<file path="config.mk">
export PLATFORM = ihp-sg13g2
export DESIGN_NAME = matrix_result_writer
export DESIGN_NICKNAME = d
export VERILOG_FILES = /design/src/rtl/matmul_pkg.sv /design/src/rtl/result_fifo.sv /design/src/rtl/matrix_result_writer.sv
export SDC_FILE = /design/constraint.sdc
export NUM_CORES = 1
export LEC_CHECK = 0
export BUFFER_PORTS_ARGS = -buffer_cell sg13g2_buf_2
export CORE_ASPECT_RATIO = 0.7
export CORE_MARGIN = 22
export CORE_UTILIZATION = 50
export DETAILED_ROUTE_END_ITERATION = 8
export PLACE_DENSITY = 0.74
export RECOVER_POWER = 100
export SYNTH_ARGS = -nofsm -noshare
export SYNTH_HDL_FRONTEND = slang
export SYNTH_SLANG_ARGS = --single-unit
</file>
<file path="constraint.sdc">
create_clock -name clk -period 1.58 [get_ports clk]
set_input_delay 0.158 -clock clk [delete_from_list [all_inputs] [get_ports clk]]
set_output_delay 0.158 -clock clk [all_outputs]
set_load 0.05 [all_outputs]
</file>
<file path="src/rtl/matmul_pkg.sv">
// rtl/matmul_pkg.sv - shared widths and FSM state type for the matrix multiply datapath
package matmul_pkg;

  localparam int MM_ADDR_WIDTH = 12;
  localparam int MM_DATA_WIDTH = 32;
  localparam int MM_DIM_WIDTH  = 4;

  typedef enum logic [1:0] {
    ST_IDLE = 2'd0,
    ST_RUN  = 2'd1,
    ST_DONE = 2'd2
  } state_e;

endpackage

</file>
<file path="src/rtl/result_fifo.sv">
// rtl/result_fifo.sv - synchronous FIFO buffering results ahead of the memory write port
module result_fifo #(
  parameter int DEPTH = 4,
  parameter int WIDTH = 32
) (
  input  logic                     clk,
  input  logic                     rst_n,
  input  logic                     push,
  input  logic [WIDTH-1:0]         din,
  input  logic                     pop,
  output logic [WIDTH-1:0]         dout,
  output logic                     full,
  output logic                     empty,
  output logic [$clog2(DEPTH):0]   count
);

  localparam int AW = $clog2(DEPTH);

  logic [AW:0]      wr_ptr_q, wr_ptr_d;
  logic [AW:0]      rd_ptr_q, rd_ptr_d;
  logic [WIDTH-1:0] storage_q [DEPTH];
  logic             do_push, do_pop;

  // Extra wrap bit distinguishes full from empty when the indices match.
  assign count = wr_ptr_q - rd_ptr_q;
  assign empty = (wr_ptr_q == rd_ptr_q);
  assign full  = (wr_ptr_q[AW] != rd_ptr_q[AW]) && (wr_ptr_q[AW-1:0] == rd_ptr_q[AW-1:0]);
  assign dout  = storage_q[rd_ptr_q[AW-1:0]];

  always_comb begin
    do_push  = push && !full;
    do_pop   = pop && !empty;
    wr_ptr_d = wr_ptr_q + {{AW{1'b0}}, do_push};
    rd_ptr_d = rd_ptr_q + {{AW{1'b0}}, do_pop};
  end

  always_ff @(posedge clk or negedge rst_n) begin
    if (!rst_n) begin
      wr_ptr_q <= '0;
      rd_ptr_q <= '0;
    end else begin
      wr_ptr_q <= wr_ptr_d;
      rd_ptr_q <= rd_ptr_d;
    end
  end

  always_ff @(posedge clk) begin
    if (do_push) begin
      storage_q[wr_ptr_q[AW-1:0]] <= din;
    end
  end

endmodule

</file>
<file path="src/rtl/matrix_result_writer.sv">
// rtl/matrix_result_writer.sv - writes the row-major C stream to memory at c_base + row*ldc + col
module matrix_result_writer
  import matmul_pkg::*;
#(
  parameter int ADDR_WIDTH = MM_ADDR_WIDTH,
  parameter int DATA_WIDTH = MM_DATA_WIDTH,
  parameter int DIM_WIDTH  = MM_DIM_WIDTH,
  parameter int FIFO_DEPTH = 4
) (
  input  logic                  clk,
  input  logic                  rst_n,
  input  logic                  start,
  input  logic [ADDR_WIDTH-1:0] c_base,
  input  logic [DIM_WIDTH-1:0]  N,
  input  logic [DIM_WIDTH-1:0]  P,
  input  logic [DIM_WIDTH-1:0]  ldc,
  input  logic                  res_valid,
  input  logic [DATA_WIDTH-1:0] res_data,
  output logic                  res_ready,
  output logic                  mem_we,
  output logic [ADDR_WIDTH-1:0] mem_addr,
  output logic [DATA_WIDTH-1:0] mem_wdata,
  input  logic                  mem_ready,
  output logic                  busy,
  output logic                  done,
  output logic                  err_drop
);

  localparam int CNT_W = 2 * DIM_WIDTH;
  localparam int PTR_W = $clog2(FIFO_DEPTH);

  state_e                state_q, state_d;
  logic [ADDR_WIDTH-1:0] row_addr_q, row_addr_d;
  logic [DIM_WIDTH-1:0]  col_q, col_d;
  logic [DIM_WIDTH-1:0]  p_q, p_d;
  logic [DIM_WIDTH-1:0]  ldc_q, ldc_d;
  logic [CNT_W-1:0]      total_q, total_d;
  logic [CNT_W-1:0]      accepted_q, accepted_d;
  logic [CNT_W-1:0]      written_q, written_d;
  logic                  err_drop_q, err_drop_d;

  logic                  push, pop;
  logic                  fifo_full, fifo_empty;
  logic [PTR_W:0]        fifo_count;
  logic [DATA_WIDTH-1:0] fifo_head;

  // Ready never looks at res_valid so the producer can't form a combinational loop.
  assign res_ready = (state_q == ST_RUN) && !fifo_full && (accepted_q < total_q);
  assign push      = res_valid && res_ready && (fifo_count < PTR_W'(FIFO_DEPTH - 1) + 1'b1);
  assign mem_we    = !fifo_empty;
  assign pop       = mem_we && mem_ready;
  assign mem_addr  = mem_we ? (row_addr_q + ADDR_WIDTH'(col_q)) : '0;
  assign mem_wdata = mem_we ? fifo_head : '0;
  assign busy      = (state_q != ST_IDLE);
  assign done      = (state_q == ST_DONE);
  assign err_drop  = err_drop_q;

  result_fifo #(
    .DEPTH (FIFO_DEPTH),
    .WIDTH (DATA_WIDTH)
  ) u_fifo (
    .clk   (clk),
    .rst_n (rst_n),
    .push  (push),
    .din   (res_data),
    .pop   (pop),
    .dout  (fifo_head),
    .full  (fifo_full),
    .empty (fifo_empty),
    .count (fifo_count)
  );

  always_comb begin
    state_d    = state_q;
    row_addr_d = row_addr_q;
    col_d      = col_q;
    p_d        = p_q;
    ldc_d      = ldc_q;
    total_d    = total_q;
    accepted_d = accepted_q;
    written_d  = written_q;
    err_drop_d = err_drop_q;

    case (state_q)
      ST_IDLE: begin
        if (start) begin
          row_addr_d = c_base;
          col_d      = '0;
          p_d        = P;
          ldc_d      = ldc;
          total_d    = CNT_W'(N) * CNT_W'(P);
          accepted_d = '0;
          written_d  = '0;
          err_drop_d = 1'b0;
          state_d    = (total_d == '0) ? ST_DONE : ST_RUN;
        end
      end
      ST_RUN: begin
        if (push) begin
          accepted_d = accepted_q + 1'b1;
        end
        if (pop) begin
          written_d = written_q + 1'b1;
          if (col_q == p_q - 1'b1) begin
            col_d      = '0;
            row_addr_d = row_addr_q + ADDR_WIDTH'(ldc_q);
          end else begin
            col_d = col_q + 1'b1;
          end
          if (written_d == total_q) begin
            state_d = ST_DONE;
          end
        end
      end
      ST_DONE: state_d = ST_IDLE;
      default: state_d = ST_IDLE;
    endcase

    // Outside RUN res_ready is low, so any res_valid there is a drop as well.
    if (res_valid && !res_ready) begin
      err_drop_d = 1'b1;
    end
  end

  always_ff @(posedge clk or negedge rst_n) begin
    if (!rst_n) begin
      state_q    <= ST_IDLE;
      row_addr_q <= '0;
      col_q      <= '0;
      p_q        <= '0;
      ldc_q      <= '0;
      total_q    <= '0;
      accepted_q <= '0;
      written_q  <= '0;
      err_drop_q <= 1'b0;
    end else begin
      state_q    <= state_d;
      row_addr_q <= row_addr_d;
      col_q      <= col_d;
      p_q        <= p_d;
      ldc_q      <= ldc_d;
      total_q    <= total_d;
      accepted_q <= accepted_d;
      written_q  <= written_d;
      err_drop_q <= err_drop_d;
    end
  end

endmodule

</file>
### Word level (Yosys, flattened, before mapping)

Memory sizes are Yosys's and may differ from the RTL's.
Cells that the tools add are included.

* memories kept: 1
* memory bits (writable): 128
* bits of input ports: 61
* bits in registers: 57
* logic and storage cells: 85
* output and inout port bits: 49

Memory list
* u_fifo.storage_q: depth 4, width 32, rd ports 1, clocked after Yosys merged registers in 0, write ports 1, RTL line result_fifo.sv:21 `logic [WIDTH-1:0] storage_q [DEPTH];`

* equal/unequal tests: 12
* order comparisons: 2
* add/subtract/negate cells: 9
* $mul: 1
* mux-type cells: 25
* reduce and logical (&&, ||, !) cells: 24

Operators with widths (number)
* $mux W12: 4
* $mux W32: 1
* $pmux W8 S2: 2
* $add A12 B4 Y12: 2
* $mux W8: 3
* $pmux W12 S2: 1
* $add A8 B1 Y8 const B: 2
* $mux W4: 3
* $logic_and A1 B1 Y1: 9
* $reduce_and A3 Y1: 3
* $eq A8 B8 Y1: 1
* $logic_not A8 Y1: 1
* $lt A8 B8 Y1: 1
* $mul A4 B4 Y8: 1
* $mux W2: 4
* $ne A2 B1 Y1 const B: 4
* $pmux W4 S2: 1
* $reduce_bool A2 Y1: 4
* $add A3 B1 Y3: 2
* $mux W1: 5
* $add A4 B1 Y4 const B: 1
* $eq A4 B4 Y1: 1
* $pmux W2 S2: 1
* $reduce_and A2 Y1: 2
* 12 further kinds: 14

### Depth between registers and ports, before layout

Gate-level depths: netlist of run 1.

* word-level depth: 10
* gate-level depth with buffers: 14
* mapped depth without buffers: 11

### Hierarchy

A second synthesis of run 1 with hierarchy kept.

* cell total of the unflattened synthesis: 920
* area, all modules: 18435.6 µm²

By module, submodules not included
* result_fifo: cells an instance 357, area an instance 10928.1 µm², sequential area each 6564.5 µm², instances 1
* matrix_result_writer: cells an instance 563, area an instance 7507.5 µm², sequential area each 2498.4 µm², instances 1

### Worst setup path after synthesis of run 1

Ideal clock, no wire load.

* kind: reg2out
* from: register row_addr_q[0]
* to: output port mem_addr[11]
* path slack: -89 ps
* data arrival time: 1511 ps
* stages on the path, launching flop included: 12
* cell sequence: dfrbpq_1 buf_2 a21o_1 a21oi_1 o21ai_1 a21oi_1 nor2_1 nand4_1 buf_2 nor2_1 xnor2_1 nor2_1

* cells in the longest elaborated chain, start to end: 2

RTL lines
* from (decl): RTL line matrix_result_writer.sv:33 `logic [ADDR_WIDTH-1:0] row_addr_q, row_addr_d;`
* from (signal assigned): RTL line matrix_result_writer.sv:138 `row_addr_q <= row_addr_d;`
* $add A12 B4 Y12: RTL line matrix_result_writer.sv:52 `assign mem_addr = mem_we ? (row_addr_q + ADDR_WIDTH'(col_q)) : '0;`
* $mux W12: RTL line matrix_result_writer.sv:52
* to (decl): RTL line matrix_result_writer.sv:21 `output logic [ADDR_WIDTH-1:0] mem_addr,`

Every way passes these cells.

### Final worst setup path of run 1

* from: register row_addr_q[0]
* to: output port mem_addr[10]

Same word-level chain as after synthesis.

==> results.txt, run 1 <==
- Max-cap violations in this run came to 0.
* Count of synthesis-stage warnings from yosys: 1
- Worst reg2reg path depth: 14
- After synthesis, the cell types taking the most area are sg13g2_dfrbpq_1 (50%), sg13g2_mux2_1 (14%), sg13g2_mux4_1 (6.7%).
* Global routing usage summed across all routing layers: 0.08241
- The number of failing hold endpoints at the final stage came to 0.
- Area growth, synth to finish: 36.40%
* Metal3 routed WL: 16350 µm
- Worst relative slew slack: 0.8981
- Crit path capture type: output pin
- Peak per-stage delay on the critical path: 190 ps
- Buffers from clock root to sink, at most: 3
* Final instance area: 0.02493 mm²
* Final Max Tran Viols: 0
* Nature of the critical path startpoint: flop
- After routing, the total negative slack on setup checks comes to -5373 ps.
- Dividing total power by cell area gives a power density of 1159 mW/mm².
- Number of antenna violations at the first check in global routing: 0
* Height of the die: 204.0 µm
- Detailed routing inserted a total of 7717 vias.
- The initialized floorplan defines 42 standard-cell rows.
- For this run, the share of the core covered by cells in the final layout is 0.6888.
* PnR Total Power: 28.90 mW
- The share of the Yosys chip area taken by registers is 0.4958.
- Required time reported for the critical path endpoint: 1420 ps
- Broken down by cell family, the worst path's largest delay share belongs to buffers and inverters.
- TritonCTS created 49 clock buffers.
- Effective utilization at floorplan: 0.5050
- DR iter-0 viols: 335
* Area share of the largest cell type after synthesis: 0.4958
- The pre-antenna-repair detailed-routing pass consisted of 5 iterations.
* Die Width: 272.5 µm
* Remaining Overflow, GRT: 0
- Between clock sinks in the finished design, the worst skew comes to 7.952 ps.
* Critical path depth in cells: 12
- I/O pin count: 110
- Metal2 usage in global routing: 0.1921
* Final setup violating endpoints: 69
* Worst-margin pin slew: 255.5 ps
- After layout, the worst setup slack is -205.5 ps.
- Leakage Power: 945.5 nW
- Worst-path cell chain: a21o_1 > a21oi_2 > o21ai_1 > buf_2 > nor2_2 > nor2_2 > nand4_1 > buf_2 > nor2_2 > xnor2_1 > nor2_2 > buf_8
- TritonCTS built the clock tree.
* Max-fanout violation count: 1
* Total clock sinks: 185
- For this run, global-route usage on Metal3 was measured as 0.1415.
* Metal4 routed wirelength: 630 µm
- Maximum net fanout on the critical path: 5
- After synthesis, the mean cell area works out to 20.15 µm².
* Average detailed-routed wire length per instance: 26.27 µm
* FILL cells: 1571
- Final antenna diode count: 0
- Mean number of vias per cell: 5.691
- Share of the clock period used by the worst path: 1.130
- The largest total area in the synthesized netlist belongs to sg13g2_dfrbpq_1.
- Detailed placement ended at an HPWL of 25360 µm.
* Antenna Violating Nets Remaining: 0
- Total routed wire length on the Metal2 layer: 18640 µm
* Synthesized cell area: 0.01828 mm²
* Worst skew pair latency: 370 ps
- Cell mode on critical path: sg13g2_nor2_2
* Cell type of the slowest stage on the worst timing path: sg13g2_dfrbpq_2
- The synthesized design contains 185 register bits.
- After the last flow step, the layout net total stands at 1412.
- The flow inserted 0 tap cells.
* Largest net degree at the start of global routing: 17
* Grt Metal4 use: 0.0009361
- The layer flagged by global routing as most heavily used is Metal2.
- The final reports fail on max-fanout violations, negative setup slack.
- Critical Setup Path Class: reg2out
- Data arrives at the worst endpoint at 1630 ps.
- The finished layout holds 1356 standard cells, fillers aside.
- Timing would allow up to 560.1 MHz.
- Setup repair after global routing could not meet its margin everywhere.
- The worst path in the final design needs a cycle of 1786 ps, including I/O delays and setup.
* Core region area: 0.03620 mm²
- Library cells used by synthesis: 37
- Run status: finished, violations left
- VDD sags by at most 0.01483 V.
- Worst-path clk slew: 30 ps
- The placed instances occupy a cell area of 0.02054 mm².
- Depth of the worst hold-timing path: 2
- In the synthesized netlist, the number of instances is 907.
* Final estimated routing congestion in global placement: 0.5255
* CTS HTree Levels: 5
* Area of the die: 0.05559 mm²
- Number of input and output port buffers inserted: 109
* Number of buffers and inverters on the critical path: 3
- The number of global-route vias before repair came to 8272.
- Global-route wire length before repair: 54710 µm
* Fraction of layout cells with a size suffix above 1: 0.2235
- After detailed routing, the number of remaining DRC violations is 0.
- The final layout contains routed wiring with a total length of 35620 µm.
- Classification of the worst-slack hold path: in2reg
- Master cell of the clock root buffer: sg13g2_buf_8
* Cells after DPL: 1208
-- power by group --
part	total (mW)	internal [mW]	switching, mW
logic	14.1	7.83	6.28
clock network	4.50	3.02	1.48
registers	10.3	9.36	0.932
-- per-stage QoR --
stage	hold WS, ps	setup WS [ps]
floorplan	255.0	-6.857
global placement	280.9	24.73
detailed placement	294.6	-1.022
CTS	2.316	-250.0
global route	4.242	-335.4
finish	22.24	-205.5
-- cell type report --
cell class / instances / area, µm² / area share
repair buffers: 349 / 4973 / 0.1995
clock buffers: 49 / 1504 / 0.06033
multi-input cells: 610 / 8252 / 0.3310
tie cells: 128 / 929.0 / 0.03726
clock inverters: 7 / 38.10 / 0.001528
flip-flops and latches: 185 / 9077 / 0.3641
inverters: 28 / 157.9 / 0.006331
-- cells in the mapped netlist (all sizes together) --
cell type,instances
xnor2,33
xor2,18
nor4,2
o21ai,80
and2,43
a22oi,15
tiehi,1
nand2,47
or3,1
nor3,17
or2,11
nand2b,20
nand3b,6
nor2,47
buf,83
inv,28
nand3,14
nand4,11
dfrbpq,185
mux2,141
nor2b,15
a21o,7
and3,6
and4,1
mux4,32
a21oi,39
a221oi,4
-- cells by family (layout without fill, tap and decap cells) --
family	Yosys count	in the layout	share of synthesized area
XOR/XNOR	51	51	0.04050
flip-flops	185	185	0.4958
AO/OA/AOI/OAI	145	145	0.07690
buffers and inverters	111	433	0.06125
multiplexers	173	173	0.2067
other	1	128	0.0003971
AND/OR/NAND/NOR	241	241	0.1184
-- timing repair --
action	in CTS	in global routing
cloned	0	0
hold endpoints to repair	102	2
endpoints found under the setup margin	46	180
hold buffers	36	1
setup buffers	36	37
pin swaps	16	31
gates resized for setup	160	108
-- sequential cells by signal (all words and copies together) (netlist names), 4 cells and up --
signal / cells
total_q: 8
ldc_q: 4
col_q: 4
written_q: 8
row_addr_q: 12
u_fifo.storage_q: 128
p_q: 4
accepted_q: 8
-- layer usage --
layer   part of all wire  vias to the layer above
Metal5                 0                        -
Metal4             0.018                        0
Metal3              0.46                      113
Metal2              0.52                     3486
Metal1                 -                     4118
-- final timing paths --
kind | start | to | slack [ps]
max in group asynchronous | rst_n | col_q[2] | 630
max reg2reg | u_fifo.wr_ptr_q[0] | row_addr_q[11] | -90
min | res_data[31] | u_fifo.storage_q[1][31] | 20
min in group asynchronous | rst_n | p_q[1] | 370
min reg2reg | u_fifo.rd_ptr_q[2] | u_fifo.rd_ptr_q[2] | 290
max | row_addr_q[0] | mem_addr[10] | -210
-- worst reg2reg max path: stages, from the launching register on --
cell and delay [ps]:
sg13g2_dfrbpq_1 180, sg13g2_xor2_1 110, sg13g2_nor3_1 150, sg13g2_buf_1 100
sg13g2_nor2b_2 150, sg13g2_inv_4 60, sg13g2_buf_8 80, sg13g2_buf_8 70
sg13g2_and2_2 90, sg13g2_buf_2 90, sg13g2_buf_8 80, sg13g2_a21oi_2 120
sg13g2_buf_8 110, sg13g2_nor3_1 40, sg13g2_nor3_2 90
-- cells in the final DEF (no fill, tap or decap), types with 28 or more instances in the layout --
cell / count
sg13g2_tiehi: 128
sg13g2_dlygate4sd3_1: 37
sg13g2_mux4_1: 32
sg13g2_o21ai_1: 80
sg13g2_buf_16: 38
sg13g2_dfrbpq_1: 177
sg13g2_xnor2_1: 33
sg13g2_mux2_1: 141
sg13g2_a21oi_1: 28
sg13g2_inv_1: 34
sg13g2_and2_1: 28
sg13g2_buf_1: 132
sg13g2_nand2_1: 39
sg13g2_buf_8: 93
sg13g2_buf_2: 78
(Power assumes the default switching activity.)
==> inputs of run 2 (changes only) <==
--- a/config.mk
+++ b/config.mk
@@ -9,6 +9,7 @@
 export CORE_ASPECT_RATIO = 0.7
 export CORE_MARGIN = 22
 export CORE_UTILIZATION = 50
+export CTS_BUF_LIST = sg13g2_buf_4
 export DETAILED_ROUTE_END_ITERATION = 8
 export PLACE_DENSITY = 0.74
 export RECOVER_POWER = 100
==> run 2 against run 1 <==
Effect of this change:
- the run still ends with max-fanout violations, negative setup slack unresolved
- die area stayed put
- sequential share of layout area rose by 1.0 points
- first-iteration DRC count rose by 17%
- global-route usage is 0.12 points lower
- via count increased by 0.57%
- count of clock-buffer cells in the layout unchanged
- clock power decreased by 50%
- hold slack improved by 27 ps
- non-clock buffer count up 15
- critical path type unchanged
- largest cell class unchanged
- highest routed layer unchanged
==> results.txt, run 2 (synthesis gave the netlist of run 1 again) <==
- The inserted tap cell count came to 0 (unchanged).
- The number of max-fanout violations in the final report came to 1 (unchanged).
- The worst setup path is launched from a flop.
- The first-pass iteration count of the detailed router came to 5 (unchanged).
- The sum of internal, switching and leakage power came to 26.37 mW (-8.8%).
- The deepest level of the CTS H-tree is 5 (unchanged).
- RSZ-0062 raised after global routing: true
* Sum of negative setup slack: -11890 ps (-6522 ps)
* Total clock sinks: 185 (unchanged)
- The library cell used most frequently in the layout, excluding fill and tap cells, is sg13g2_dfrbpq_1.
- The top cell types in the final layout, fill and taps aside, are sg13g2_dfrbpq_1 (177), sg13g2_mux2_1 (141), sg13g2_buf_1 (141), sg13g2_tiehi (128).
- The number of buffers created by CTS is 49 (unchanged).
- The clock transition at the register clock pins on the worst setup and hold paths after CTS came to 50 ps (+20 ps).
- Count of max-cap constraint violations: 0 (unchanged)
- The min-delay analysis places its worst path in the category in2reg.
* Worst-margin pin slew: 262.4 ps (+6.852 ps)
* Number of input and output port buffers inserted: 109 (unchanged)
- The final-layout worst hold slack was 49.41 ps (+27.17 ps).
- Hold Violations, Final: 0 (unchanged)
- Worst relative slew slack: 0.8954 (-0.002733)
- Remaining Overflow, GRT: 0 (unchanged)
- The maximum clock insertion buffer count was 3 (unchanged).
- Vias in the first global route: 8251 (-0.25%)
- The first-pass GRT wire length is 53730 µm (-1.8%).
* I/O pin count: 110 (unchanged)
- Largest voltage drop on the vdd net: 0.04898 V (+230%)
- Final setup violating endpoints: 119 (+72%)
- The setup slack after placement came to -1.022 ps (unchanged).
* Arrival time worst endpoint: 1680 ps (+50 ps)
* Number of flip-flops under the largest register name: 128 (unchanged)
- The post-route DRC violation count was 0 (unchanged).
- The number of diodes added for antenna fixing came to 0 (unchanged).
* Die Width: 272.5 µm (unchanged)
- The placeable core region came to 0.03620 mm² (unchanged).
- Global routing usage summed across all routing layers: 0.08117 (-0.001244)
* Setup WS post-layout: -261.5 ps (-55.94 ps)
* Area of the die: 0.05559 mm² (unchanged)
- The total half-perimeter wirelength after legalization and detailed placement is 25360 µm (unchanged).
- Fraction of layout cells with a size suffix above 1: 0.2079 (-0.01557)
- The sum of routed wire length over all layers was 35090 µm (-1.5%).
* Critical Setup Path Class: reg2out
* Required time reported for the critical path endpoint: 1420 ps (about the same)
- Average detailed-routed wire length per instance: 25.59 µm (-2.6%)
- Violations in the final reports: max-fanout violations, negative setup slack
- The post-route minimum period is 1841 ps (+55.94 ps).
* Mean number of vias per cell: 5.661 (-0.53%)
- Crit path capture type: output pin
- The effective utilization at floorplan came to 0.5050 (unchanged).
- The static leakage came to 960.3 nW (+1.6%).
- The total power density per cell area is 1088 mW/mm² (-6.2%).
- The largest net degree at the start of global routing came to 17 (unchanged).
* Final estimated routing congestion in global placement: 0.5255 (unchanged)
- The number of cell rows is 42 (unchanged).
* Antenna Violating Nets Remaining: 0 (unchanged)
- Final Max Tran Viols: 0 (unchanged)
* Worst skew pair latency: 400 ps (+30 ps)
- Nets@finish: 1427 (+1.1%)
- CTS tree: built
- Share of the clock period used by the worst path: 1.165 (+0.03540)
- Clock tree synthesis selected as its root buffer the cell sg13g2_buf_4.
- The fmax was 543.0 MHz (-3.0%).
* Height of the die: 204.0 µm (unchanged)
* Maximum net fanout on the critical path: 5 (unchanged)
- The area growth from synthesis to layout is 32.62%.
- Total number of vias: 7761 (+0.57%)
- The flow ran to the end, but the final reports show violations.
- The clock skew after layout was 13.38 ps (+5.423 ps).
* DR iter-0 viols: 391 (+17%)
- The initial antenna violation count came to 0 (unchanged).
[run 2: cell type report]
type                    count  area, µm²
fillers                  1627      11960
flip-flops and latches    185       9077
multi-input cells         610       8192
repair buffers            364       5140
tie cells                 128      929.0
clock buffers              49      711.2
inverters                  28      152.4
clock inverters             7      38.10
[run 2: power by group]
part / internal, mW / switching (mW)
Combinational: 7.65 / 6.19
Sequential: 9.33 / 0.918
Clock: 1.15 / 1.12
[run 2: worst max-delay path, stage by stage (launching register included)]
cell,delay (ps)
sg13g2_dfrbpq_2,200
sg13g2_and3_1,140
sg13g2_a21oi_2,40
sg13g2_o21ai_1,130
sg13g2_buf_2,120
sg13g2_nor2_2,40
sg13g2_nor2_2,70
sg13g2_nand4_1,90
sg13g2_buf_2,140
sg13g2_nor2_2,60
sg13g2_xnor2_1,90
sg13g2_nor2_2,70
sg13g2_buf_8,100
[run 2: per-stage QoR]
stage	area [µm²]	instances	utilization
2_1_floorplan	19230	1034	-
3_3_place_gp	20540	1208	0.5675
3_5_place_dp	20540	1208	0.5675
4_1_cts	23060	1332	0.6372
5_1_grt	24240	1371	0.6697
6_report	24240	1371	0.6697
[run 2: layer usage]
metal / global-route usage / wire (µm) / vias to the layer above
Metal5: 0 / 0 / -
Metal1: - / - / 4129
Metal2: 0.1869 / 18010 / 3487
Metal4: 0.0009361 / 691 / 0
Metal3: 0.1412 / 16390 / 145
[run 2: final timing paths]
path	slack, ps	start	endpoint	cells after the start
max	-260	row_addr_q[0]	mem_addr[10]	12
max in group asynchronous	640	rst_n	col_q[2]	4
min	50	c_base[9]	row_addr_q[9]	4
max reg2reg	-170	u_fifo.wr_ptr_q[0]	row_addr_q[11]	13
min in group asynchronous	350	rst_n	p_q[1]	2
min reg2reg	290	u_fifo.rd_ptr_q[2]	u_fifo.rd_ptr_q[2]	1
[run 2: timing repair]
action,CTS,global route
hold endpoints to repair,140,3
setup endpoints to repair,46,185
setup buffers,33,42
pin swaps,15,20
hold buffers,44,3
resized for setup,144,100
==> inputs of run 3 (changes only) <==
--- a/config.mk
+++ b/config.mk
@@ -12,7 +12,6 @@
 export CTS_BUF_LIST = sg13g2_buf_4
 export DETAILED_ROUTE_END_ITERATION = 8
 export PLACE_DENSITY = 0.74
-export RECOVER_POWER = 100
 export SYNTH_ARGS = -nofsm -noshare
 export SYNTH_HDL_FRONTEND = slang
 export SYNTH_SLANG_ARGS = --single-unit
==> run 3 against run 2 <==
Effect of this change:
- largest cell class unchanged
- critical endpoint unchanged
- power increased by 0.34%
- the run still ends with max-fanout violations, negative setup slack unresolved
- sequential cell count is the same
- critical path depth unchanged
- worst setup slack barely moved
- final area rose by 0.23%
- critical path type unchanged
- global-route usage did not move
- highest routed layer unchanged
- via count increased by 0.15%
==> results.txt, run 3 (synthesis gave the netlist of run 1 again) <==
- Flip-flop and latch area: 0.009077 mm² (unchanged)
- Setup slack after placement: -1.022 ps (unchanged)
* Remaining Overflow, GRT: 0 (unchanged)
* CTS tree: built
- Drt total wl: 35110 µm (about the same)
- Worst-path clk slew: 50 ps (about the same)
* Master cell of the clock root buffer: sg13g2_buf_4
* CTS HTree Levels: 5 (unchanged)
* Tap Count: 0 (unchanged)
- The via density per instance came to 5.670 (+0.15%).
* Classification of the worst-slack hold path: in2reg
* Shortest period the worst path allows: 1841 ps (-0.2150 ps)
- Worst relative slew slack: 0.8979 (+0.002573)
- The number of sinks handled by clock tree synthesis was 185 (unchanged).
* Critical Setup Path Class: reg2out
* Final antenna diode count: 0 (unchanged)
* Hold Violations, Final: 0 (unchanged)
- The first-pass GRT wire length was 53730 µm (unchanged).
* Final instance area: 0.02430 mm² (+0.23%)
* Height of the die: 204.0 µm (unchanged)
- FP Rows: 42 (unchanged)
- The area growth from synthesis to layout is 32.93%.
* Number of antenna violations at the first check in global routing: 0 (unchanged)
- DR iter-0 viols: 379 (-3.1%)
- The area of combinational cells with multiple inputs came to 0.008214 mm² (+0.27%).
- Worst Clk Skew: 13.70 ps (+0.3235 ps)
* Placed instance area: 0.02054 mm² (unchanged)
* TritonCTS buffer count: 49 (unchanged)
- The run finished, with violations left.
- Antenna Violating Nets Remaining: 0 (unchanged)
- The placed cell count was 1208 (unchanged).
- Worst slack on hold paths: 49.33 ps (-0.07210 ps)
- The placeable core region came to 0.03620 mm² (unchanged).
- Largest voltage drop on the vdd net: 0.04899 V (about the same)
- The largest net degree at the start of global routing came to 17 (unchanged).
- Final setup violating endpoints: 33 (-72%)
- Nets@finish: 1427 (unchanged)
* Buffers from clock root to sink, at most: 3 (unchanged)
* Maximum net fanout on the critical path: 5 (unchanged)
- Area of the die: 0.05559 mm² (unchanged)
- The non-filler instance count after layout came to 1371 (unchanged).
- The number of global-route vias before repair came to 8251 (unchanged).
* Nature of the critical path startpoint: flop
- Required time reported for the critical path endpoint: 1420 ps (about the same)
- The worst setup path is captured at an output pin.
* Final Max Tran Viols: 0 (unchanged)
- The sum of internal, switching and leakage power is 26.46 mW (+0.34%).
* Share of the clock period used by the worst path: 1.165 (about the same)
- Leakage Power: 958.7 nW (-0.17%)
- Effective utilization at floorplan: 0.5050 (unchanged)
* DP HPWL: 25360 µm (unchanged)
* Post-layout utilization of the core: 0.6712 (+0.001554)
* Count of max-cap constraint violations: 0 (unchanged)
- Setup repair after global routing could not meet its margin everywhere.
* Power Dens Cells: 1089 mW/mm² (+0.11%)
- Highest achievable clock rate: 543.1 MHz (about the same)
- In the layout the commonest cells are sg13g2_dfrbpq_1 (177), sg13g2_mux2_1 (141), sg13g2_buf_1 (133), sg13g2_tiehi (128), sg13g2_buf_2 (87).
- The first-pass iteration count of the detailed router was 5 (unchanged).
* Final estimated routing congestion in global placement: 0.5255 (unchanged)
- The number of buffers inserted by port buffering was 109 (unchanged).
* Die Width: 272.5 µm (unchanged)
- Worst-margin pin slew: 255.9 ps (-6.452 ps)
- The endpoint arrival time on the critical path came to 1680 ps (about the same).
- The post-route DRC violation count came to 0 (unchanged).
- Worst skew pair latency: 400 ps (about the same)
- Total number of vias: 7773 (+0.15%)
* Fraction of layout cells with a size suffix above 1: 0.2174 (+0.009482)
* FILL cells: 1620 (-0.43%)
- The average routed wire per standard cell is 25.61 µm (about the same).
* Violations in the final reports: max-fanout violations, negative setup slack
- The flip-flop count of the largest register, all copies and words added is 128 (unchanged).
- The final sum of negative setup slack was -2052 ps (+9843 ps).
- Max-fanout violation count: 1 (unchanged)
- The I/O pin count was 110 (unchanged).
- Leaving out fill and tap cells, the most frequent cell in the layout is sg13g2_dfrbpq_1.
* Global routing usage summed across all routing layers: 0.08117 (unchanged)
- The final critical-path setup slack was -261.2 ps (+0.2150 ps).
-- run 3: cell count changes in the layout (fill, tap and decap cells not counted) --
| cell | change |
|---|---|
| sg13g2_buf_1 | -8 |
| sg13g2_buf_2 | +7 |
| sg13g2_buf_8 | +1 |
| sg13g2_inv_1 | -1 |
| sg13g2_inv_4 | +1 |
| sg13g2_nor2b_1 | -2 |
| sg13g2_nor2b_2 | +2 |
| sg13g2_nor3_1 | -2 |
| sg13g2_nor3_2 | +2 |
-- run 3: what timing repair did --
item / CTS / global route
hold buffers: 44 / 3
endpoints found under the setup margin: 46 / 185
resized for setup: 144 / 100
pin swaps: 15 / 20
setup buffers: 33 / 42
hold endpoints to repair: 140 / 3
-- run 3: layer usage --
layer | wire length, µm | part of all wire | global-route usage
Metal3 | 16380 | 0.47 | 0.1412
Metal5 | 0 | 0 | 0
Metal4 | 644 | 0.018 | 0.0009361
Metal2 | 18090 | 0.52 | 0.1869
-- run 3: worst paths after layout --
path	start	endpoint	slack (ps)	depth (start not counted)
setup / recovery	row_addr_q[0]	mem_addr[10]	-260	12
hold / removal	c_base[9]	row_addr_q[9]	50	4
setup reg to reg	row_addr_q[0]	row_addr_q[2]	-10	16
hold reg to reg	u_fifo.rd_ptr_q[2]	u_fifo.rd_ptr_q[2]	290	1
max in group asynchronous	rst_n	row_addr_q[10]	720	4
min in group asynchronous	rst_n	p_q[1]	320	2
-- run 3: worst max-delay path, stage by stage (launching register included) --
cell	delay, ps
sg13g2_dfrbpq_2	200
sg13g2_and3_1	140
sg13g2_a21oi_2	40
sg13g2_o21ai_1	130
sg13g2_buf_2	120
sg13g2_nor2_2	40
sg13g2_nor2_2	70
sg13g2_nand4_1	90
sg13g2_buf_2	140
sg13g2_nor2_2	60
sg13g2_xnor2_1	90
sg13g2_nor2_2	70
sg13g2_buf_8	100
-- run 3: layout make-up --
type                            instances  area share
Clock buffer                           49     0.02927
Clock inverter                          7    0.001568
Inverter                               28    0.006497
Multi-Input combinational cell        610      0.3381
Sequential cell                       185      0.3736
Tie cell                              128     0.03823
Timing Repair Buffer                  364      0.2128
-- run 3: power breakdown --
part,switching [mW],internal (mW)
Sequential,0.922,9.33
Clock,1.12,1.15
Combinational,6.22,7.71
Total,8.26,18.2
